This run uses the ASAP7 PDK with modified .lib files. The gates' delay, capacitance and power values were changed, so the results differ from those of the original ASAP7. The other PDK files (.lef, .gds, wire RC) are unchanged.

--- src/rtl/nvm_op_sequencer.sv ---
// Splits one host command into single-beat ops on the NVM wrapper port, one op in flight at a time.
// Build option NVM_SEQ_TIMEOUT_EN adds a WAIT timeout that aborts the command and raises o_err.
module nvm_op_sequencer #(
  parameter int NBW_DATA   = 8,
  parameter int NBW_LEN    = 8,
  parameter int TMO_CYCLES = 255
) (
  input  logic                clk,
  input  logic                rst_async_n,
  input  logic                i_start,
  input  logic [3:0]          i_cmd_op,
  input  logic                i_cmd_region,
  input  logic [NBW_DATA-1:0] i_cmd_addr,
  input  logic [NBW_LEN-1:0]  i_cmd_len,
  input  logic [NBW_DATA-1:0] i_wr_data,
  input  logic                i_wr_valid,
  output logic                o_wr_ready,
  output logic [NBW_DATA-1:0] o_rd_data,
  output logic                o_rd_valid,
  output logic                o_busy,
  output logic                o_done,
  output logic                o_err,
  output logic [NBW_DATA-1:0] o_mem_addr,
  output logic [NBW_DATA-1:0] o_mem_data,
  output logic [3:0]          o_mem_op,
  output logic                o_mem_region,
  output logic                o_mem_op_valid,
  input  logic [NBW_DATA-1:0] i_mem_data,
  input  logic                i_mem_valid,
  output logic [2:0]          dbg_state
);

  // Write beats: i_wr_valid/o_wr_ready follow valid/ready rules; a beat transfers on a
  // rising clk edge where both are high, ready is only raised in FETCH, and valid is
  // ignored in every other state.

  localparam logic [3:0] OP_READ  = 4'h1;
  localparam logic [3:0] OP_WRITE = 4'h2;

  if (TMO_CYCLES < 1 || TMO_CYCLES > 255) begin : g_bad_tmo
    $error("TMO_CYCLES must be in 1..255");
  end

  typedef enum logic [2:0] {
    S_IDLE  = 3'd0,
    S_FETCH = 3'd1,
    S_ISSUE = 3'd2,
    S_WAIT  = 3'd3,
    S_DONE  = 3'd4
  } state_t;

  state_t state, next_state;

  logic [NBW_LEN-1:0]  beat_cnt;
  logic [NBW_DATA-1:0] nxt_addr;
  logic [3:0]          cmd_op;
  logic                cmd_region;

  logic                start_acc, wr_fire, mem_ack, tmo_hit;
  logic                busy_d, wr_ready_d, op_valid_d, done_d;
  logic [NBW_DATA-1:0] issue_addr;
  logic [3:0]          issue_op;
  logic                issue_region;

  assign start_acc = (state == S_IDLE) && i_start;
  assign wr_fire   = (state == S_FETCH) && i_wr_valid;
  // A zero-length command passes WAIT once with nothing outstanding, so no answer is consumed.
  assign mem_ack   = (state == S_WAIT) && i_mem_valid && (beat_cnt != '0);
  assign dbg_state = state;

`ifdef NVM_SEQ_TIMEOUT_EN
  localparam logic [7:0] TMO_LAST = 8'(TMO_CYCLES - 1);
  logic [7:0] tmo_cnt;
  assign tmo_hit = (state == S_WAIT) && !i_mem_valid && (beat_cnt != '0) && (tmo_cnt == TMO_LAST);
`else
  assign tmo_hit = 1'b0;
  assign o_err   = 1'b0;
`endif

  always_ff @(posedge clk or negedge rst_async_n) begin
    if (!rst_async_n) state <= S_IDLE;
    else              state <= next_state;
  end

  always_comb begin
    next_state = state;
    case (state)
      S_IDLE: begin
        if (i_start) begin
          if (i_cmd_len == '0)          next_state = S_WAIT;
          else if (i_cmd_op == OP_WRITE) next_state = S_FETCH;
          else                           next_state = S_ISSUE;
        end
      end
      S_FETCH: if (i_wr_valid) next_state = S_ISSUE;
      S_ISSUE: next_state = S_WAIT;
      S_WAIT: begin
        if (beat_cnt == '0) begin
          next_state = S_DONE;
        end else if (i_mem_valid) begin
          if (beat_cnt == NBW_LEN'(1))  next_state = S_DONE;
          else if (cmd_op == OP_WRITE)  next_state = S_FETCH;
          else                          next_state = S_ISSUE;
        end else if (tmo_hit) begin
          next_state = S_DONE;
        end
      end
      S_DONE:  next_state = S_IDLE;
      default: next_state = S_IDLE;
    endcase
  end

  // Flags are computed from next_state and registered, so they line up with the state register.
  always_comb begin
    busy_d     = (next_state != S_IDLE);
    wr_ready_d = (next_state == S_FETCH);
    op_valid_d = (next_state == S_ISSUE);
    done_d     = (next_state == S_DONE);
  end

  always_comb begin
    issue_addr   = nxt_addr;
    issue_op     = cmd_op;
    issue_region = cmd_region;
    if (start_acc) begin
      issue_addr   = i_cmd_addr;
      issue_op     = i_cmd_op;
      issue_region = i_cmd_region;
    end else if (mem_ack) begin
      issue_addr = nxt_addr + NBW_DATA'(1);
    end
  end

  always_ff @(posedge clk or negedge rst_async_n) begin
    if (!rst_async_n) begin
      beat_cnt       <= '0;
      nxt_addr       <= '0;
      cmd_op         <= '0;
      cmd_region     <= 1'b0;
      o_busy         <= 1'b0;
      o_wr_ready     <= 1'b0;
      o_mem_op_valid <= 1'b0;
      o_done         <= 1'b0;
      o_rd_valid     <= 1'b0;
      o_rd_data      <= '0;
      o_mem_addr     <= '0;
      o_mem_data     <= '0;
      o_mem_op       <= '0;
      o_mem_region   <= 1'b0;
    end else begin
      o_busy         <= busy_d;
      o_wr_ready     <= wr_ready_d;
      o_mem_op_valid <= op_valid_d;
      o_done         <= done_d;
      o_rd_valid     <= 1'b0;
      if (start_acc) begin
        beat_cnt   <= i_cmd_len;
        nxt_addr   <= i_cmd_addr;
        cmd_op     <= i_cmd_op;
        cmd_region <= i_cmd_region;
      end
      if (wr_fire) o_mem_data <= i_wr_data;
      // Address/op/region only move when the next op is launched, so they stay put between ISSUEs.
      if (op_valid_d) begin
        o_mem_addr   <= issue_addr;
        o_mem_op     <= issue_op;
        o_mem_region <= issue_region;
      end
      if (mem_ack) begin
        beat_cnt <= beat_cnt - NBW_LEN'(1);
        nxt_addr <= nxt_addr + NBW_DATA'(1);
        if (cmd_op == OP_READ) begin
          o_rd_valid <= 1'b1;
          o_rd_data  <= i_mem_data;
        end
      end
    end
  end

`ifdef NVM_SEQ_TIMEOUT_EN
  always_ff @(posedge clk or negedge rst_async_n) begin
    if (!rst_async_n) begin
      tmo_cnt <= '0;
      o_err   <= 1'b0;
    end else begin
      tmo_cnt <= (state == S_WAIT && next_state == S_WAIT) ? tmo_cnt + 8'd1 : 8'd0;
      if (start_acc)    o_err <= 1'b0;
      else if (tmo_hit) o_err <= 1'b1;
    end
  end
`endif

endmodule

--- config.mk ---
export PLATFORM = asap7
export DESIGN_NAME = nvm_op_sequencer
export DESIGN_NICKNAME = d
export VERILOG_FILES = /design/src/rtl/nvm_op_sequencer.sv
export SDC_FILE = /design/constraint.sdc
export NUM_CORES = 1
export LEC_CHECK = 0
export BUFFER_PORTS_ARGS = -buffer_cell BUFx2_ASAP7_75t_R
export CAP_MARGIN = 15
export CORE_AREA = 1.5 1.5 12.7 12.9
export CORNER = TC
export DETAILED_ROUTE_END_ITERATION = 10
export DIE_AREA = 0 0 14.2 14.4
export MAX_ROUTING_LAYER = M5
export PLACE_DENSITY_LB_ADDON = 0.1
export REMOVE_ABC_BUFFERS = 1
export SKIP_LAST_GASP = 1
export SYNTH_ARGS = -nofsm -noshare
export SYNTH_HDL_FRONTEND = slang
export SYNTH_SLANG_ARGS = --single-unit
export TC_NLDM_LIB_FILES = /design/modified/asap7sc7p5t_AO_RVT_TT_nldm_211120.lib /design/modified/asap7sc7p5t_INVBUF_RVT_TT_nldm_220122.lib /design/modified/asap7sc7p5t_OA_RVT_TT_nldm_211120.lib /design/modified/asap7sc7p5t_SIMPLE_RVT_TT_nldm_211120.lib /design/modified/asap7sc7p5t_SEQ_RVT_TT_nldm_220123.lib
--- constraint.sdc ---
# times in ps, capacitances in fF
create_clock -name clk -period 1230 [get_ports clk]
set_input_delay 123 -clock clk [delete_from_list [all_inputs] [get_ports clk]]
set_output_delay 123 -clock clk [all_outputs]
set_load 2 [all_outputs]
--- asap7_excerpts/config.mk ---
# From asap7/config.mk (excerpt)
# A value set with ?= is a default, which the design's own settings replace.
export DONT_USE_CELLS          = *x1p*_ASAP7* *xp*_ASAP7*
export DONT_USE_CELLS          += SDF* ICG*
export IO_PLACER_H             ?= M4
export IO_PLACER_V             ?= M5
export PLACE_DENSITY ?= 0.60
export MIN_ROUTING_LAYER       ?= M2
export MIN_CLK_ROUTING_LAYER   ?= M4
export MAX_ROUTING_LAYER       ?= M7
--- asap7_excerpts/tech.lef ---
# From asap7/lef/asap7_tech_1x_201209.lef (excerpt)
LAYER M2
  TYPE ROUTING ;
  DIRECTION HORIZONTAL ;
  WIDTH 0.018 ;
  PITCH 0.045 0.036 ;
END M2
LAYER M3
  TYPE ROUTING ;
  DIRECTION VERTICAL ;
  PITCH 0.036 ;
  WIDTH 0.018 ;
END M3
LAYER M4
  TYPE ROUTING ;
  DIRECTION HORIZONTAL ;
  PITCH 0.048 ;
  WIDTH 0.024 ;
END M4
LAYER M5
  TYPE ROUTING ;
  DIRECTION VERTICAL ;
  PITCH 0.048 ;
  WIDTH 0.024 ;
END M5
LAYER M6
  TYPE ROUTING ;
  DIRECTION HORIZONTAL ;
  PITCH 0.064 ;
  WIDTH 0.032 ;
END M6
LAYER M7
  TYPE ROUTING ;
  DIRECTION VERTICAL ;
  PITCH 0.064 ;
  WIDTH 0.032 ;
  TYPE ROUTING ;
  DIRECTION VERTICAL ;
END M7
# From asap7/lef/asap7sc7p5t_28_R_1x_220121a.lef (excerpt)
SITE asap7sc7p5t
  CLASS CORE ;
  SIZE 0.054 BY 0.270 ;
END asap7sc7p5t
--- asap7_excerpts/setRC.tcl ---
# From asap7/setRC.tcl (excerpt)
# kohm/um and fF/um, for estimates until the routed wires are extracted.
set_layer_rc -layer M2 -resistance 4.62311E-02 -capacitance 1.84542E-01
set_layer_rc -layer M3 -resistance 3.63251E-02 -capacitance 1.53955E-01
set_layer_rc -layer M4 -resistance 2.03083E-02 -capacitance 1.89434E-01
set_layer_rc -layer M5 -resistance 1.93005E-02 -capacitance 1.71593E-01
set_layer_rc -layer M6 -resistance 1.18619E-02 -capacitance 1.76146E-01
set_layer_rc -layer M7 -resistance 1.25311E-02 -capacitance 1.47030E-01
set_wire_rc -signal -resistance 3.23151E-02 -capacitance 1.73323E-01
set_wire_rc -clock -resistance 5.13971E-02 -capacitance 1.44549E-01
--- asap7_excerpts/modified/cells.lib ---
/* modified .lib: these are not the original PDK's values */
/* An excerpt, not the whole library; the values are the modified ones that the flow read. Cells:
   for some kinds of gate, the type with the most total area after synthesis (run 1). It also covers
   part of the worst setup path after synthesis (run 1). Delay tables are given for some arcs of
   that path, cut to the rows and columns near its slews and loads. Where several tables fit an
   arc's edges, the slowest sets its delay; tables that set no delay on this path are left out.
   Further tables are examples, with their first few index points only. Units and nominal
   conditions, the same in each file, are given once. Other cells, attributes and tables are
   omitted. */
/* /design/modified/asap7sc7p5t_AO_RVT_TT_nldm_211120.lib (modified) */
library (asap7sc7p5t_AO_RVT_TT_nldm_211120) {
  delay_model : table_lookup;
  capacitive_load_unit (1,ff);
  leakage_power_unit : "1pW";
  time_unit : "1ps";
  voltage_unit : "1V";
  input_threshold_pct_fall : 50;
  input_threshold_pct_rise : 50;
  nom_voltage : 0.7;
  output_threshold_pct_fall : 50;
  output_threshold_pct_rise : 50;
  slew_lower_threshold_pct_fall : 10;
  slew_lower_threshold_pct_rise : 10;
  slew_upper_threshold_pct_fall : 90;
  slew_upper_threshold_pct_rise : 90;
  lu_table_template (delay_template_7x7_x1) {
    variable_1 : input_net_transition;
    variable_2 : total_output_net_capacitance;
  }
  power_lut_template (power_template_7x7_x1) {
    variable_1 : input_transition_time;
    variable_2 : total_output_net_capacitance;
  }
  cell (AO21x1_ASAP7_75t_R) {
    area : 0.08748;
    leakage_power () {
      value : 145.6;
    }
    pin (Y) {
      direction : output;
      function : "(A1 * A2) + (B)";
      max_capacitance : 46.08;
      timing () {
        related_pin : "A1";
        timing_sense : positive_unate;
        timing_type : combinational;
        cell_rise (delay_template_7x7_x1) {
          index_1 ("5, 10, 20");
          index_2 ("0.72, 1.44, 2.88");
          values ( \
            "18.1748, 21.742, 28.2241", \
            "19.3824, 22.9479, 29.4241", \
            "21.6008, 25.17, 31.6593" \
          );
        }
      }
      internal_power () {
        related_pin : "B";
        when : "(!A1 * !A2)";
        rise_power (power_template_7x7_x1) {
          index_1 ("5, 10, 20");
          index_2 ("0.72, 1.44, 2.88");
          values ( \
            "0.0778254, 0.080947, 0.0835026", \
            "0.0746222, 0.0775675, 0.0802171", \
            "0.0714837, 0.073966, 0.0773095" \
          );
        }
      }
    }
    pin (A1) {
      direction : input;
      capacitance : 0.611627;
    }
    pin (A2) {
      direction : input;
      capacitance : 0.627022;
    }
    pin (B) {
      direction : input;
      capacitance : 0.627811;
    }
  }
}
/* /design/modified/asap7sc7p5t_INVBUF_RVT_TT_nldm_220122.lib (modified) */
library (asap7sc7p5t_INVBUF_RVT_TT_nldm_211120) {
  lu_table_template (delay_template_7x7_x1) {
    variable_1 : input_net_transition;
    variable_2 : total_output_net_capacitance;
  }
  power_lut_template (power_template_7x7_x1) {
    variable_1 : input_transition_time;
    variable_2 : total_output_net_capacitance;
  }
  cell (BUFx2_ASAP7_75t_R) {
    area : 0.0729;
    leakage_power () {
      value : 75.0343;
    }
    pin (Y) {
      direction : output;
      function : "A";
      max_capacitance : 92.16;
    }
    pin (A) {
      direction : input;
      capacitance : 0.747991;
    }
  }
  cell (BUFx6f_ASAP7_75t_R) {
    area : 0.1458;
    pin (Y) {
      direction : output;
      function : "A";
      max_capacitance : 184.32;
      timing () {
        related_pin : "A";
        timing_sense : positive_unate;
        timing_type : combinational;
        cell_rise (delay_template_7x7_x1) {
          index_1 ("5, 10, 20");
          index_2 ("11.52, 23.04");
          values ( \
            "27.1309, 37.224", \
            "29.3306, 39.4228", \
            "33.4938, 43.577" \
          );
        }
      }
    }
    pin (A) {
      direction : input;
      capacitance : 1.68402;
    }
  }
  cell (INVx1_ASAP7_75t_R) {
    area : 0.04374;
    leakage_power () {
      value : 41.9502;
    }
    pin (Y) {
      direction : output;
      function : "!A";
      max_capacitance : 46.08;
      timing () {
        related_pin : "A";
        timing_sense : negative_unate;
        timing_type : combinational;
        cell_fall (delay_template_7x7_x1) {
          index_1 ("5, 10");
          index_2 ("1.44, 2.88");
          values ( \
            "6.12924, 9.54701", \
            "7.41651, 10.8309" \
          );
        }
      }
      internal_power () {
        related_pin : "A";
        rise_power (power_template_7x7_x1) {
          index_1 ("5, 10, 20");
          index_2 ("0.72, 1.44");
          values ( \
            "0.0923978, 0.0948153", \
            "0.0883401, 0.0906209", \
            "0.0869174, 0.0883591" \
          );
        }
      }
    }
    pin (A) {
      direction : input;
      capacitance : 0.712917;
    }
  }
}
/* /design/modified/asap7sc7p5t_OA_RVT_TT_nldm_211120.lib (modified) */
library (asap7sc7p5t_OA_RVT_TT_nldm_211120) {
  lu_table_template (delay_template_7x7_x1) {
    variable_1 : input_net_transition;
    variable_2 : total_output_net_capacitance;
  }
  cell (OA211x2_ASAP7_75t_R) {
    area : 0.11664;
    pin (Y) {
      direction : output;
      function : "(A1 * B * C) + (A2 * B * C)";
      max_capacitance : 92.16;
      timing () {
        related_pin : "B";
        timing_sense : positive_unate;
        timing_type : combinational;
        when : "(A1 * A2 * C)";
        cell_fall (delay_template_7x7_x1) {
          index_1 ("10, 20, 40");
          index_2 ("1.44, 2.88");
          values ( \
            "43.8341, 48.6449", \
            "47.7616, 52.5492", \
            "56.7961, 61.5204" \
          );
        }
      }
    }
    pin (A1) {
      direction : input;
      capacitance : 0.727257;
    }
    pin (A2) {
      direction : input;
      capacitance : 0.770193;
    }
    pin (B) {
      direction : input;
      capacitance : 0.58678;
    }
    pin (C) {
      direction : input;
      capacitance : 0.602636;
    }
  }
  cell (OA21x2_ASAP7_75t_R) {
    area : 0.10206;
    leakage_power () {
      value : 126.254;
    }
    pin (Y) {
      direction : output;
      function : "(A1 * B) + (A2 * B)";
      max_capacitance : 92.16;
      timing () {
        related_pin : "A1";
        timing_sense : positive_unate;
        timing_type : combinational;
        cell_rise (delay_template_7x7_x1) {
          index_1 ("20, 40");
          index_2 ("1.44, 2.88");
          values ( \
            "30.7648, 35.072", \
            "37.3906, 41.791" \
          );
        }
      }
    }
    pin (A1) {
      direction : input;
      capacitance : 0.826479;
    }
    pin (A2) {
      direction : input;
      capacitance : 0.871488;
    }
    pin (B) {
      direction : input;
      capacitance : 0.853254;
    }
  }
  cell (OAI22x1_ASAP7_75t_R) {
    area : 0.1458;
    pin (Y) {
      direction : output;
      function : "(!A1 * !A2) + (!B1 * !B2)";
      max_capacitance : 46.08;
      timing () {
        related_pin : "A2";
        timing_sense : negative_unate;
        timing_type : combinational;
        when : "(!A1 * B1 * !B2)";
        cell_rise (delay_template_7x7_x1) {
          index_1 ("10, 20, 40, 80");
          index_2 ("5.76, 11.52");
          values ( \
            "38.253, 64.8182", \
            "41.8915, 68.6903", \
            "49.9594, 76.5638", \
            "64.7732, 92.6689" \
          );
        }
      }
    }
    pin (A1) {
      direction : input;
      capacitance : 1.5947;
    }
    pin (A2) {
      direction : input;
      capacitance : 1.80022;
    }
    pin (B1) {
      direction : input;
      capacitance : 1.45833;
    }
    pin (B2) {
      direction : input;
      capacitance : 1.67147;
    }
  }
}
/* /design/modified/asap7sc7p5t_SIMPLE_RVT_TT_nldm_211120.lib (modified) */
library (asap7sc7p5t_SIMPLE_RVT_TT_nldm_211120) {
  lu_table_template (delay_template_7x7_x1) {
    variable_1 : input_net_transition;
    variable_2 : total_output_net_capacitance;
  }
  cell (AND4x1_ASAP7_75t_R) {
    area : 0.10206;
    leakage_power () {
      value : 61.7256;
    }
    pin (Y) {
      direction : output;
      function : "(A * B * C * D)";
      max_capacitance : 46.08;
      timing () {
        related_pin : "A";
        timing_sense : positive_unate;
        timing_type : combinational;
        cell_rise (delay_template_7x7_x1) {
          index_1 ("5, 10, 20");
          index_2 ("0.72, 1.44");
          values ( \
            "35.3977, 40.9421", \
            "36.9149, 42.5067", \
            "40.4271, 45.9656" \
          );
        }
      }
    }
    pin (A) {
      direction : input;
      capacitance : 0.630297;
    }
    pin (B) {
      direction : input;
      capacitance : 0.585672;
    }
    pin (C) {
      direction : input;
      capacitance : 0.582262;
    }
    pin (D) {
      direction : input;
      capacitance : 0.601846;
    }
  }
  cell (NAND2x1_ASAP7_75t_R) {
    area : 0.08748;
    leakage_power () {
      value : 66.6019;
    }
    pin (Y) {
      direction : output;
      function : "(!A) + (!B)";
      max_capacitance : 46.08;
      timing () {
        related_pin : "A";
        timing_sense : negative_unate;
        timing_type : combinational;
        cell_rise (delay_template_7x7_x1) {
          index_1 ("5, 10");
          index_2 ("0.72, 1.44, 2.88");
          values ( \
            "10.3771, 13.3413, 19.1228", \
            "12.0925, 15.154, 20.9162" \
          );
        }
      }
    }
    pin (A) {
      direction : input;
      capacitance : 1.24763;
    }
    pin (B) {
      direction : input;
      capacitance : 1.24782;
    }
  }
  cell (NOR2x1_ASAP7_75t_R) {
    area : 0.08748;
    leakage_power () {
      value : 53.3408;
    }
    pin (Y) {
      direction : output;
      function : "(!A * !B)";
      max_capacitance : 46.08;
      timing () {
        related_pin : "A";
        timing_sense : negative_unate;
        timing_type : combinational;
        cell_rise (delay_template_7x7_x1) {
          index_1 ("5, 10");
          index_2 ("0.72, 1.44, 2.88");
          values ( \
            "6.83716, 8.90402, 12.9758", \
            "7.94484, 10.028, 14.1209" \
          );
        }
      }
    }
    pin (A) {
      direction : input;
      capacitance : 1.41192;
    }
    pin (B) {
      direction : input;
      capacitance : 1.43422;
    }
  }
  cell (OR2x2_ASAP7_75t_R) {
    area : 0.08748;
    pin (Y) {
      direction : output;
      function : "(A) + (B)";
      max_capacitance : 92.16;
      timing () {
        related_pin : "B";
        timing_sense : positive_unate;
        timing_type : combinational;
        cell_rise (delay_template_7x7_x1) {
          index_1 ("40, 80, 160, 320");
          index_2 ("1.44, 2.88");
          values ( \
            "35.3486, 39.6111", \
            "44.8098, 49.2353", \
            "57.5572, 62.315", \
            "74.5467, 80.0595" \
          );
        }
      }
    }
    pin (A) {
      direction : input;
      capacitance : 0.658732;
    }
    pin (B) {
      direction : input;
      capacitance : 0.676993;
    }
  }
  cell (OR3x1_ASAP7_75t_R) {
    area : 0.08748;
    leakage_power () {
      value : 57.2962;
    }
    pin (Y) {
      direction : output;
      function : "(A) + (B) + (C)";
      max_capacitance : 46.08;
    }
    pin (A) {
      direction : input;
      capacitance : 0.768962;
    }
    pin (B) {
      direction : input;
      capacitance : 0.718981;
    }
    pin (C) {
      direction : input;
      capacitance : 0.719352;
    }
  }
  cell (OR5x1_ASAP7_75t_R) {
    area : 0.11664;
    pin (Y) {
      direction : output;
      function : "(A) + (B) + (C) + (D) + (E)";
      max_capacitance : 46.08;
      timing () {
        related_pin : "E";
        timing_sense : positive_unate;
        timing_type : combinational;
        cell_fall (delay_template_7x7_x1) {
          index_1 ("5, 10, 20, 40");
          index_2 ("1.44, 2.88");
          values ( \
            "61.9824, 70.965", \
            "63.3032, 72.3378", \
            "65.6467, 74.6738", \
            "69.6696, 78.684" \
          );
        }
      }
    }
    pin (A) {
      direction : input;
      capacitance : 0.671659;
    }
    pin (B) {
      direction : input;
      capacitance : 0.610567;
    }
    pin (C) {
      direction : input;
      capacitance : 0.608408;
    }
    pin (D) {
      direction : input;
      capacitance : 0.609227;
    }
    pin (E) {
      direction : input;
      capacitance : 0.657727;
    }
  }
  cell (TIEHIx1_ASAP7_75t_R) {
    area : 0.04374;
    leakage_power () {
      value : 0.63132;
    }
    pin (H) {
      direction : output;
      function : "1";
    }
  }
  cell (XNOR2x2_ASAP7_75t_R) {
    area : 0.16038;
    leakage_power () {
      value : 179.768;
    }
    pin (Y) {
      direction : output;
      function : "(A * B) + (!A * !B)";
      max_capacitance : 92.16;
      timing () {
        related_pin : "A";
        timing_sense : positive_unate;
        timing_type : combinational;
        when : "B";
        cell_rise (delay_template_7x7_x1) {
          index_1 ("5, 10, 20");
          index_2 ("1.44, 2.88, 5.76");
          values ( \
            "19.2159, 22.4589, 28.0281", \
            "20.2291, 23.4716, 29.0419", \
            "22.2018, 25.4336, 30.9832" \
          );
        }
      }
    }
    pin (A) {
      direction : input;
      capacitance : 1.0991;
    }
    pin (B) {
      direction : input;
      capacitance : 1.06259;
    }
  }
}
/* /design/modified/asap7sc7p5t_SEQ_RVT_TT_nldm_220123.lib (modified) */
library (asap7sc7p5t_SEQ_RVT_TT_nldm_220123) {
  lu_table_template (delay_template_7x7) {
    variable_1 : input_net_transition;
    variable_2 : total_output_net_capacitance;
  }
  power_lut_template (passive_power_template_7x1) {
    variable_1 : input_transition_time;
  }
  cell (DFFASRHQNx1_ASAP7_75t_R) {
    area : 0.37908;
    leakage_power () {
      value : 352.037;
    }
    pin (QN) {
      direction : output;
      function : "IQN";
      max_capacitance : 46.08;
      timing () {
        related_pin : "CLK";
        timing_sense : non_unate;
        timing_type : rising_edge;
        cell_rise (delay_template_7x7) {
          index_1 ("5, 10, 20");
          index_2 ("0.72, 1.44, 2.88");
          values ( \
            "68.7232, 75.6733, 87.1021", \
            "71.0343, 77.9821, 89.4187", \
            "75.5306, 82.5015, 93.9258" \
          );
        }
      }
    }
    pin (CLK) {
      direction : input;
      capacitance : 0.527705;
      internal_power () {
        when : "(!D * !RESETN * !SETN * !QN)";
        rise_power (passive_power_template_7x1) {
          index_1 ("5, 10");
          values ( \
            "0.178899, 0.176952" \
          );
        }
      }
    }
    pin (D) {
      direction : input;
      capacitance : 0.640314;
    }
    pin (RESETN) {
      direction : input;
      capacitance : 0.843361;
    }
    pin (SETN) {
      direction : input;
      capacitance : 1.23057;
    }
    ff (IQN,IQNN) {
      clear : "!SETN";
      clocked_on : "CLK";
      next_state : "!D";
      preset : "!RESETN";
    }
  }
}
# results with the modified .lib
Word-level counts from Yosys, hierarchy flattened:

Index checks and enable logic that the tools add are counted.

* $add $sub $neg: 2
* equal/unequal tests: 10
* muxes and demuxes: 19
* reduce and logical (&&, ||, !) cells: 11

Operators with widths (number)
* $mux W8: 6
* $logic_not A8 Y1: 2
* $mux W3: 5
* $pmux W3 S4: 1
* $eq A3 B2 Y1 const B: 3
* $add A8 B1 Y8 const B: 1
* $eq A4 B2 Y1 const B: 2
* $eq A8 B1 Y1 const B: 1
* $reduce_bool A8 Y1: 1
* $sub A8 B1 Y8 const B: 1
* $eq A3 B1 Y1 const B: 2
* $mux W2: 3
* $eq A4 B1 Y1 const B: 1
* $logic_and A1 B1 Y1: 4
* $mux W4: 1
* $eq A3 B3 Y1 const B: 1
* $logic_not A3 Y1: 1
* $mux W1: 3
* $reduce_bool A3 Y1: 1
* $reduce_and A2 Y1: 1
* $reduce_bool A2 Y1: 1

* register bits: 58
* input port bits: 42
* output and inout bits: 38
* logic and storage cells: 57

Longest topological paths before layout:

Gate-level depths: netlist (run 1).

* depth after elaboration: 7
* depth in mapped cells: 10
* depth with buffers taken out: 7

Worst setup path before layout (run 1):

No wires, ideal clock.

* path type: input port to flip-flop
* from: input port i_start
* to: register o_mem_addr[0]
* setup time: 26.7 ps
* arrival time: 407.7 ps
* data required time: 1203.3 ps
* path slack: 795.7 ps
* cell stages on the path: 7
* buffers on the path: 1
* cell sequence: INVx1 OR5x1 OA211x2 OAI22x1 OR2x2 BUFx6f OA21x2

* longest elaborated chain between the ends: 3
* elaborated cells on any way between the ends: 5

RTL lines
* start: declaration: RTL line 10 `input logic i_start,`
* $mux W3: RTL line 89 `if (i_start) begin`
* $pmux W3 S4: RTL line 87 `case (state)`
* $eq A3 B2 Y1: RTL line 117 `op_valid_d = (next_state == S_ISSUE);`
* end signal: assignment: RTL line 165 `o_mem_addr <= issue_addr;`
* end: declaration: RTL line 23 `output logic [NBW_DATA-1:0] o_mem_addr,`

Parallel ways exist; a longest one is shown, timed or not.
A chain may end at the register's enable or synchronous reset.

Worst setup path after layout (run 1):

* from: register state[1], in the netlist dbg_state[1]
* to: register o_mem_op[3]

* longest elaborated chain between the ends: 4
* elaborated cells on any way between the ends: 12

RTL lines
* start: declaration: RTL line 52 `state_t state, next_state;`
* start signal: assignment: RTL line 82 `else state <= next_state;`
* $mux W3: RTL line 100 `end else if (i_mem_valid) begin`
* $mux W3: RTL line 98 `if (beat_cnt == '0) begin`
* $pmux W3 S4 *: RTL line 87
* $eq A3 B2 Y1 *: RTL line 117
* via op_valid_d: RTL line 60 `logic busy_d, wr_ready_d, op_valid_d, done_d;`
* end signal: assignment: RTL line 166 `o_mem_op <= issue_op;`
* end: declaration: RTL line 25 `output logic [3:0] o_mem_op,`

Mark *: on every way through the listed nets, which the timed path passes. The rest lies on a longest branch.

Cells and area after synthesis (run 1), for the excerpt's cell types:

Cells by type
* DFFASRHQNx1: number 57, area of all instances 21.608 um2
* AO21x1: number 37, area of all instances 3.237 um2
* INVx1: number 60, area of all instances 2.624 um2
* OA21x2: number 19, area of all instances 1.939 um2
* NOR2x1: number 19, area of all instances 1.662 um2
* OR3x1: number 13, area of all instances 1.137 um2
* NAND2x1: number 10, area of all instances 0.875 um2
* BUFx2: number 10, area of all instances 0.729 um2
* BUFx6f: number 5, area of all instances 0.729 um2
* AND4x1: number 7, area of all instances 0.714 um2
* OR2x2: number 7, area of all instances 0.612 um2
* OA211x2: number 4, area of all instances 0.467 um2
* XNOR2x2: number 1, area of all instances 0.160 um2
* OAI22x1: number 1, area of all instances 0.146 um2
* OR5x1: number 1, area of all instances 0.117 um2
* TIEHIx1: number 1, area of all instances 0.044 um2
* types not in the excerpt (17): number 49, area of all instances 5.715 um2
* total: number 301, area of all instances 42.515 um2

Slew, load and delay along the worst setup path after synthesis (run 1):

No wires, ideal clock.

* path type: input port to flip-flop
* input arrival: 123.0 ps

Arc by arc
* INVx1: arc A -> Y, edges rise -> fall, input transition 0.0 ps, output load 2.10 fF, arc delay 6.4 ps
* OR5x1: arc E -> Y, edges fall -> fall, input transition 11.2 ps, output load 2.21 fF, arc delay 68.4 ps
* OA211x2: arc B -> Y, edges fall -> fall, input transition 33.4 ps, output load 1.80 fF, arc delay 55.0 ps
* OAI22x1: arc A2 -> Y, edges fall -> rise, input transition 20.0 ps, output load 6.50 fF, arc delay 45.3 ps
* OR2x2: arc B -> Y, edges rise -> rise, input transition 81.4 ps, output load 1.68 fF, arc delay 45.8 ps
* BUFx6f: arc A -> Y, edges rise -> rise, input transition 17.8 ps, output load 11.82 fF, arc delay 32.9 ps
* OA21x2: arc A1 -> Y, edges rise -> rise, input transition 27.5 ps, output load 0.64 fF, arc delay 30.8 ps

* arrival time: 407.7 ps
* data required time: 1203.3 ps
* path slack: 795.7 ps

# results with the modified .lib
==> reports/results.tsv, run 1 <==
metric	value	unit
internal_power	0.133	mW
cts_hold_buf	0	
drive_above_1_share	31.2	%
grt_pass1_vias	2939	
slew_violations	0	
hold_depth	2	
vias_per_cell	6.08	
dp_cells	500	
min_path_type	in2reg	
synth_cells	301	
die_x	14.2	µm
multiInputGateArea	16.3	µm²
p_sw_share	50.1	%
power.leakage	29.7	nW
cts_setup_buffers	0	
power_frac_comb	55.3	%
timing.final.ws_setup	649	ps
hold_viol	0	
numCtsBuffers	9	
relSlewSlack	21.5	%
cts.repair.resized	0	
place_area	51.4	µm²
cp-start-kind	flip-flop	
wire_per_inst	1.85	µm
drt_iter0_drc	71	
num_vias	3111	
clock-sinks	57	
dieArea	204	µm²
hold_slack	58.2	ps
cts-root-buf	BUFx4	
postRouteAntennaNets	0	
worstMarginPinSlew	251	ps
overflow	0	
ir_worst_vdd	1.64	mV
ys.flop_type	DFFASRHQNx1	
yosys_warnings	1	
outcome	finished, final reports clean	
grtUsagem4	2.50	%
synth-seq-cells	57	
p_per_area	5050	nW/µm²
cts_tree	built	
rr_worst_depth	6	
grt_start_max_net_pins	58	
antenna_cells	0	
fin_area	52.8	µm²
synth_top_cell_area_share	50.8	%
synthDistinctLibCells	33	
io_pins	80	
area_delta_synth_final	24.2	%
path_max_fanout	22	
fmax	1720	MHz
worstPathArrival	642	ps
crit_type	reg2reg	
grt_first_pass_wirelength	1470	µm
htree_levels	3	
clockBufferDepth	2	
wl_m4	80	µm
core.rowCount	41	
dpl.hpwl	715	µm
clkLatencyLatePin	84	ps
register_area	21.6	µm²
routed_wl	949	µm
seq_power_share	31.9	%
m3WireLength	441	µm
final_core_util	42.7	%
cp-end-kind	flip-flop	
drc	0	
power	0.267	mW
tns	0	ps
synthTopCellsByArea	DFFASRHQNx1, AO21x1, INVx1	
path_clk_slew	25	ps
grt_usage	7.47	%
seq_area_frac_synth	50.8	%
avgSynthCellArea	0.141	µm²
fin_crit	581	ps
drv_cap	0	
wl_m2	369	µm
fill_cells	677	
fin_cells	512	
synth-async-reset-ratio	100	%
gr-usage-m3	10.6	%
gp_congestion	0.582	
nets	471	
finalSetupViolCount	0	
power.share.clock	12.8	%
port_buffers	78	
firstDrtPassIters	3	
initial_utilization	34.4	%
required	1291	ps
grtUsagem2	12.4	%
synth_top_cell_by_area	DFFASRHQNx1	
busiest_layer	M2	
p_sw	0.134	mW
period_share	47.3	%
rsz0062_at_grt	no	
skew	5.02	ps
place_ws	650	ps
synth.cell_area	42.5	µm²
coreArea	124	µm²
fp.dieH	14.4	µm
-- logic make-up (layout without fill, tap and decap cells) --
| logic type | count (synthesis) | after routing | share of synthesized area, % |
|---|---|---|---|
| flip-flops | 57 | 57 | 50.8 |
| AO/OA/AOI/OAI | 87 | 87 | 21.9 |
| AND/OR/NAND/NOR | 74 | 74 | 16.0 |
| XOR/XNOR | 1 | 1 | 0.377 |
| buffers and inverters | 80 | 153 | 10.7 |
| other | 2 | 58 | 0.206 |
-- final cells by class --
type | count | share of cell area (%)
flip-flops and latches | 57 | 40.9
multi-input cells | 162 | 30.8
repair buffers | 79 | 10.9
inverters | 62 | 5.35
tie cells | 58 | 4.80
well taps | 82 | 4.53
clock buffers | 12 | 2.68
-- worst paths after layout --
kind	start	end	slack [ps]
worst max register to register	dbg_state[1]$_DFF_PN0_	o_mem_op[3]$_DFFE_PN0P_	649
max in group asynchronous	rst_async_n	nxt_addr[6]$_DFFE_PN0P_	1081
worst min-delay path	i_mem_data[3]	o_rd_data[3]$_DFFE_PN0P_	58
worst min register to register	o_mem_op[1]$_DFFE_PN0P_	o_mem_op[1]$_DFFE_PN0P_	90
min in group asynchronous	rst_async_n	o_mem_data[0]$_DFFE_PN0P_	90
worst max-delay path	dbg_state[1]$_DFF_PN0_	o_mem_op[3]$_DFFE_PN0P_	649
-- Yosys cell counts (3+ instances only) --
cell and n:
AND4x1 7, INVx1 60, OAI21x1 9, AO32x1 7, BUFx6f 5, OR3x1 13
OA211x2 4, OA21x2 19, BUFx2 10, BUFx3 3, DFFASRHQNx1 57, AND3x1 4
NAND2x1 10, AO221x1 3, AO21x1 37, AND2x2 5, NOR2x1 19, OR2x2 7
OR4x1 5
-- power groups by stage --
stage | registers, mW | clock network (mW) | logic [mW]
after floorplan | 0.0832 | 0 | 0.119
after global placement | 0.0864 | 0 | 0.148
after detailed placement | 0.0863 | 0 | 0.148
after CTS | 0.0851 | 0.0353 | 0.149
after global routing | 0.0869 | 0.0373 | 0.156
final | 0.0850 | 0.0342 | 0.148
-- cells in the final DEF, fill, tap and decap left out --
master       count
OR3x1           13
BUFx3            1
NOR2x2           1
AOI211x1         1
NAND2x1         10
AO222x2          2
NOR2x1          19
OR2x2            7
BUFx8            2
INVx1           60
AOI21x1          1
AND2x2           5
DFFASRHQNx1     57
INVx2            1
BUFx6f           1
AO21x1          37
TIELOx1          1
BUFx4            9
OAI21x1          9
OAI22x1          1
TIEHIx1         57
AND3x1           4
AO221x1          3
INVx8            1
BUFx2           78
AND4x1           7
OR5x1            1
OA31x2           2
XNOR2x2          1
AO32x1           7
AND5x1           2
OA21x2          19
OA211x2          4
OR4x1            5
AOI22x1          1
-- metal layers --
metal	part of all wire [%]	vias to the layer above
M7	0	-
M6	0	0
M5	6.1	0
M4	8.4	48
M3	46	168
M2	39	1705
M1	-	1190
-- worst max-delay path, cell delays in order, from the launching register on --
cell,delay (ps)
DFFASRHQNx1,128
AND4x1,165
OAI21x1,36
OA211x2,101
OR2x2,79
INVx8,14
OA21x2,27
-- sequential cells by signal (all words and copies together) (netlist names), 2 cells and up --
| register | flops |
|---|---|
| o_mem_data | 8 |
| nxt_addr | 8 |
| cmd_op | 4 |
| dbg_state | 2 |
| o_mem_op | 4 |
| o_rd_data | 8 |
| beat_cnt | 8 |
| o_mem_addr | 8 |
Power figures use the tool's default switching activity.
==> run 2: changes to the inputs <==
==> constraint.sdc (replaced) <==
# times in ps, capacitances in fF
create_clock -name clk -period 535 [get_ports clk]
set_input_delay 53.5 -clock clk [delete_from_list [all_inputs] [get_ports clk]]
set_output_delay 53.5 -clock clk [all_outputs]
set_load 2 [all_outputs]
# results with the modified .lib
==> run 2 against run 1 <==
  * Flip-flop and latch count is the same
  * Critical path depth is 1 higher
  * Global-route usage is essentially flat
  * Register-to-register slack got worse by 590 ps
  * Fmax increased by 22%
  * Combinational power up 130%
  * Largest cell class unchanged
  * Largest power group unchanged
  * Highest routed layer unchanged
==> reports/results.tsv, run 2 (synthesis results as in run 1) <==
metric	value	unit	change
postRouteAntennaNets	0		unchanged
initial_utilization	34.4	%	unchanged
htree_levels	3		unchanged
place_area	51.8	µm²	+0.85%
fp.dieH	14.4	µm	unchanged
cts.repair.resized	0		unchanged
dieArea	204	µm²	unchanged
dpl.hpwl	684	µm	-4.4%
power.leakage	31.4	nW	+5.7%
cp-start-kind	flip-flop		
cpLargestDelayFamily	simple AND/OR/NAND/NOR gates		
cts-root-buf	BUFx4		
grt_first_pass_wirelength	1490	µm	+0.95%
layout_common_cells	BUFx2, INVx1, DFFASRHQNx1, TIEHIx1, AO21x1		
crit_path_start	beat_cnt[0]$_DFFE_PN0P_		
cts_setup_buffers	0		unchanged
internal_power	0.317	mW	+140%
port_buffers	78		unchanged
drive_above_1_share	36.1	%	+4.9 points
regToRegEndpoint	o_rd_data[6]$_DFFE_PN0P_		
antenna_cells	0		unchanged
slew_violations	0		unchanged
power_frac_comb	54.9	%	-0.4 points
worstPathArrival	537	ps	-105 ps
wire_per_inst	1.76	µm	-4.9%
cp-end-kind	flip-flop		
tns	0	ps	unchanged
skew	5.49	ps	+0.472 ps
seq_power_share	30.8	%	-1.1 points
fin_area	55.6	µm²	+5.3%
num_vias	3256		+4.7%
area_delta_synth_final	30.8	%	
p_sw	0.316	mW	+140%
outcome	finished, final reports clean		
numCtsBuffers	9		unchanged
coreArea	124	µm²	unchanged
grt_start_max_net_pins	58		unchanged
p_per_area	11400	nW/µm²	+130%
final_common_cell	BUFx2		
finalSetupViolCount	0		unchanged
overflow	0		unchanged
rr_worst_depth	7		+1
fin_crit	476	ps	-105 ps
rsz0062_at_grt	no		
firstDrtPassIters	3		unchanged
drc	0		unchanged
gp_congestion	0.613		+5.3%
clock-sinks	57		unchanged
routed_wl	966	µm	+1.8%
wl_m4	61	µm	-24%
worstMarginPinSlew	252	ps	+1.36 ps
p_sw_share	49.9	%	-0.19 points
hold_viol	0		unchanged
fill_cells	730		+7.8%
path_buf_inv	1		unchanged
cts_hold_buf	27		+27
relSlewSlack	21.1	%	-0.43 points
fmax	2100	MHz	+22%
path_max_fanout	28		+27%
grt_usage	7.42	%	-0.048 points
io_pins	80		unchanged
cp-endpoint	o_rd_data[6]$_DFFE_PN0P_		
clockBufferDepth	2		unchanged
clkLatencyLatePin	85	ps	+2 ps
crit_type	reg2reg		
drv_cap	0		unchanged
crit_chain	AND4x1 > AND2x2 > NOR2x2 > AND5x1 > BUFx3 > NOR2x1 > AO21x1		
vias_per_cell	5.94		-2.2%
power	0.633	mW	+140%
wl_m2	430	µm	+17%
multiInputGateArea	16.3	µm²	unchanged
ir_worst_vdd	3.16	mV	+92%
power.share.clock	14.3	%	+1.5 points
path_clk_slew	27	ps	+2 ps
crit_cells	7		+1
period_share	89.0	%	+42 points
r2r_slack	59	ps	-590 ps
required	596	ps	-695 ps
core.rowCount	41		unchanged
m3WireLength	423	µm	-4.1%
nets	503		+6.8%
critPathMaxStageDelay	121	ps	-44 ps
register_area	21.6	µm²	unchanged
drt_iter0_drc	80		+13%
min_path_type	in2reg		
slowest_stage	DFFASRHQNx1		
grt_pass1_vias	2990		+1.7%
r2r-start	beat_cnt[0]$_DFFE_PN0P_		
cts_tree	built		
die_x	14.2	µm	unchanged
[run 2: changes by cell type in the layout (fill, tap and decap cells not counted)]
cell,change
INVx1,+2
BUFx2,+27
BUFx6f,+2
BUFx3,+5
[run 2: worst min path at each step]
stage / depth (start not counted) / start / slack (ps) / endpoint
6_report: 4 / i_cmd_op[1] / 5 / cmd_op[1]$_DFF_PN0_
5_1_grt: 4 / i_cmd_op[1] / 1 / cmd_op[1]$_DFF_PN0_
4_1_cts: 4 / i_cmd_op[1] / 3 / cmd_op[1]$_DFF_PN0_
3_5_place_dp: 2 / i_mem_data[3] / 82 / o_rd_data[3]$_DFFE_PN0P_
3_3_place_gp: 2 / i_wr_data[0] / 82 / o_mem_data[0]$_DFFE_PN0P_
2_1_floorplan: 0 / rst_async_n / 25 / beat_cnt[0]$_DFFE_PN0P_
[run 2: per-stage QoR]
| step | std cells | setup slack [ps] | hold WS (ps) | utilization [%] |
|---|---|---|---|---|
| after global placement | 505 | 70.6 | 82.1 | 41.9 |
| after detailed placement | 505 | 68.3 | 82.3 | 41.9 |
| after CTS | 548 | 66.3 | 2.81 | 44.9 |
| after global routing | 548 | 43.7 | 1.41 | 44.9 |
| after floorplan | 339 | 9.83 | 25.1 | - |
| final | 548 | 59.0 | 5.10 | 44.9 |
[run 2: area by class of cell]
type | count | share of cell area [%]
clock buffers | 14 | 3.07
inverters | 62 | 5.09
well taps | 82 | 4.30
repair buffers | 111 | 14.7
clock inverters | 2 | 0.157
multi-input cells | 162 | 29.3
flip-flops and latches | 57 | 38.9
tie cells | 58 | 4.56
[run 2: worst min-delay path, stage by stage]
cell and delay (ps):
BUFx2 20, INVx1 9, NAND2x1 9, OA21x2 21
[run 2: power by group through the flow]
stage                     registers (mW)  logic (mW)  clock network, mW
after CTS                          0.195       0.350             0.0923
final                              0.195       0.347             0.0906
after global placement             0.197       0.344                  0
after floorplan                    0.191       0.274                  0
after global routing               0.199       0.367             0.0968
after detailed placement           0.197       0.346                  0
[run 2: metal layers]
layer / vias to the layer above / part of all wire (%) / GRT usage (%)
M1: 1258 / - / -
M2: 1787 / 45 / 13.9
M6: 0 / 0 / -
M4: 47 / 6.3 / 1.63
M3: 164 / 44 / 9.87
M5: 0 / 5.2 / 2.91
M7: - / 0 / -
==> run 3: changes to the inputs <==
--- a/config.mk
+++ b/config.mk
@@ -7,6 +7,8 @@
 export LEC_CHECK = 0
 export BUFFER_PORTS_ARGS = -buffer_cell BUFx2_ASAP7_75t_R
 export CAP_MARGIN = 15
+export CELL_PAD_IN_SITES_DETAIL_PLACEMENT = 0
+export CELL_PAD_IN_SITES_GLOBAL_PLACEMENT = 1
 export CORE_AREA = 1.5 1.5 12.7 12.9
 export CORNER = TC
 export DETAILED_ROUTE_END_ITERATION = 10
# results with the modified .lib
==> run 3 against run 2 <==
  * Sequential power about the same
  * Flip-flop and latch count unchanged
  * Routed wire length increased by 1.9%
  * Non-clock buffer count increased by 5
  * Sequential share of layout area decreased by 0.23 points
  * Count of clock-buffer cells in the layout decreased by 1
  * Via count increased by 0.15%
  * Combinational power increased by 1%
  * Cell area increased by 0.60%
  * Fmax increased by 3.1%
  * Largest cell class unchanged
  * Power increased by 0.11%
  * Critical endpoint is now o_rd_data[0]$_DFFE_PN0P_
==> reports/results.tsv, run 3 (synthesis results as in run 1) <==
metric	value	unit	change
initial_utilization	34.4	%	unchanged
rsz0062_at_grt	no		
drive_above_1_share	36.7	%	+0.68 points
regToRegEndpoint	o_rd_data[0]$_DFFE_PN0P_		
drc	0		unchanged
cp-endpoint	o_rd_data[0]$_DFFE_PN0P_		
fill_cells	679		-7.0%
area_delta_synth_final	31.6	%	
grt_pass1_vias	3098		+3.6%
coreArea	124	µm²	unchanged
fin_crit	462	ps	-14.4 ps
cts-root-buf	BUFx4		
io_pins	80		unchanged
place_ws	74.6	ps	+6.24 ps
num_vias	3261		+0.15%
skew	6.12	ps	+0.626 ps
wl_m2	422	µm	-1.9%
postRouteAntennaNets	0		unchanged
min_path_type	in2async		
wire_per_inst	1.78	µm	+0.94%
grt_usage	7.72	%	+0.30 points
gp_congestion	0.575		-6.2%
tns	0	ps	unchanged
r2r_slack	73	ps	+14 ps
firstDrtPassIters	3		unchanged
vias_per_cell	5.90		-0.75%
antenna_cells	0		unchanged
clockBufferDepth	2		unchanged
core.rowCount	41		unchanged
power.leakage	31.6	nW	+0.56%
layout_common_cells	BUFx2, INVx1, DFFASRHQNx1, TIEHIx1, AO21x1		
cp-end-kind	flip-flop		
ir_worst_vdd	4.25	mV	+34%
htree_levels	3		unchanged
path_clk_slew	26	ps	about the same
numCtsBuffers	9		unchanged
overflow	0		unchanged
wl_m4	60	µm	-1.6%
required	598	ps	+2 ps
routed_wl	984	µm	+1.9%
die_x	14.2	µm	unchanged
cts_tree	built		
cp-start-kind	flip-flop		
grt_start_max_net_pins	40		-31%
clock-sinks	57		unchanged
power	0.634	mW	+0.11%
period_share	86.3	%	-2.7 points
clkLatencyLatePin	85	ps	about the same
drt_iter0_drc	70		-13%
drv_cap	0		unchanged
dieArea	204	µm²	unchanged
timing.final.ws_setup	73.4	ps	+14.4 ps
outcome	finished, final reports clean		
port_buffers	78		unchanged
worstMarginPinSlew	247	ps	-4.97 ps
grt_first_pass_wirelength	1530	µm	+2.9%
p_per_area	11300	nW/µm²	-0.49%
nets	508		+0.99%
rr_worst_depth	7		unchanged
final_core_util	45.2	%	+0.27 points
m3WireLength	439	µm	+3.8%
fmax	2170	MHz	+3.1%
slew_violations	0		unchanged
r2r-start	beat_cnt[0]$_DFFE_PN0P_		
final_common_cell	BUFx2		
crit_type	reg2reg		
fp.dieH	14.4	µm	unchanged
finalSetupViolCount	0		unchanged
relSlewSlack	22.7	%	+1.6 points
path_max_fanout	28		unchanged
crit_path_start	beat_cnt[0]$_DFFE_PN0P_		
hold_viol	0		unchanged
worstPathArrival	524	ps	-13 ps
dpl.hpwl	708	µm	+3.6%
run 3: how the worst min path moves through the flow:
stage                              from                        end  slack, ps
after floorplan             rst_async_n    beat_cnt[0]$_DFFE_PN0P_         25
after global routing      i_mem_data[4]   o_rd_data[4]$_DFFE_PN0P_       0.06
final                       rst_async_n  o_mem_data[6]$_DFFE_PN0P_          1
after CTS                   i_cmd_op[1]        cmd_op[1]$_DFF_PN0_        0.2
after detailed placement   i_wr_data[5]  o_mem_data[5]$_DFFE_PN0P_         82
after global placement    i_mem_data[6]   o_rd_data[6]$_DFFE_PN0P_         82
run 3: critical path, stage by stage, from the launching register on:
cell and delay [ps]:
DFFASRHQNx1 119, AND4x1 84, AND2x2 54, NOR2x2 35
AND5x1 58, BUFx3 50, NOR2x1 13, AO21x1 20
run 3: layer usage:
layer / up-vias / share of wire (%) / GRT usage [%]
M7: - / 0 / -
M6: 0 / 0 / -
M5: 0 / 6.2 / 3.40
M4: 53 / 6.1 / 1.83
M3: 181 / 45 / 10.7
M2: 1759 / 43 / 13.5
M1: 1268 / - / -
run 3: stage by stage:
step	cells	area, µm²	hold slack (ps)
after floorplan	339	43.2	25.1
after global placement	506	51.9	81.8
after detailed placement	506	51.9	82.3
after CTS	549	55.7	0.153
after global routing	553	55.9	0.0609
final	553	55.9	1.14
run 3: layout make-up:
class / count / area (µm²) / area share, %
Clock buffer: 13 / 1.59 / 2.84
Clock inverter: 3 / 0.160 / 0.287
Inverter: 62 / 2.83 / 5.06
Multi-Input combinational cell: 162 / 16.3 / 29.1
Sequential cell: 57 / 21.6 / 38.6
Tap cell: 82 / 2.39 / 4.27
Tie cell: 58 / 2.54 / 4.53
Timing Repair Buffer: 116 / 8.56 / 15.3
run 3: timing repair:
item | in CTS | in global routing
gates resized for setup | 0 | 0
endpoints found under the hold margin | 27 | 4
hold buffers | 27 | 4
setup buffers | 0 | 0
run 3: where the power goes:
group | switching (mW) | internal (mW)
logic | 0.210 | 0.142
registers | 0.0559 | 0.137
clock network | 0.0519 | 0.0369
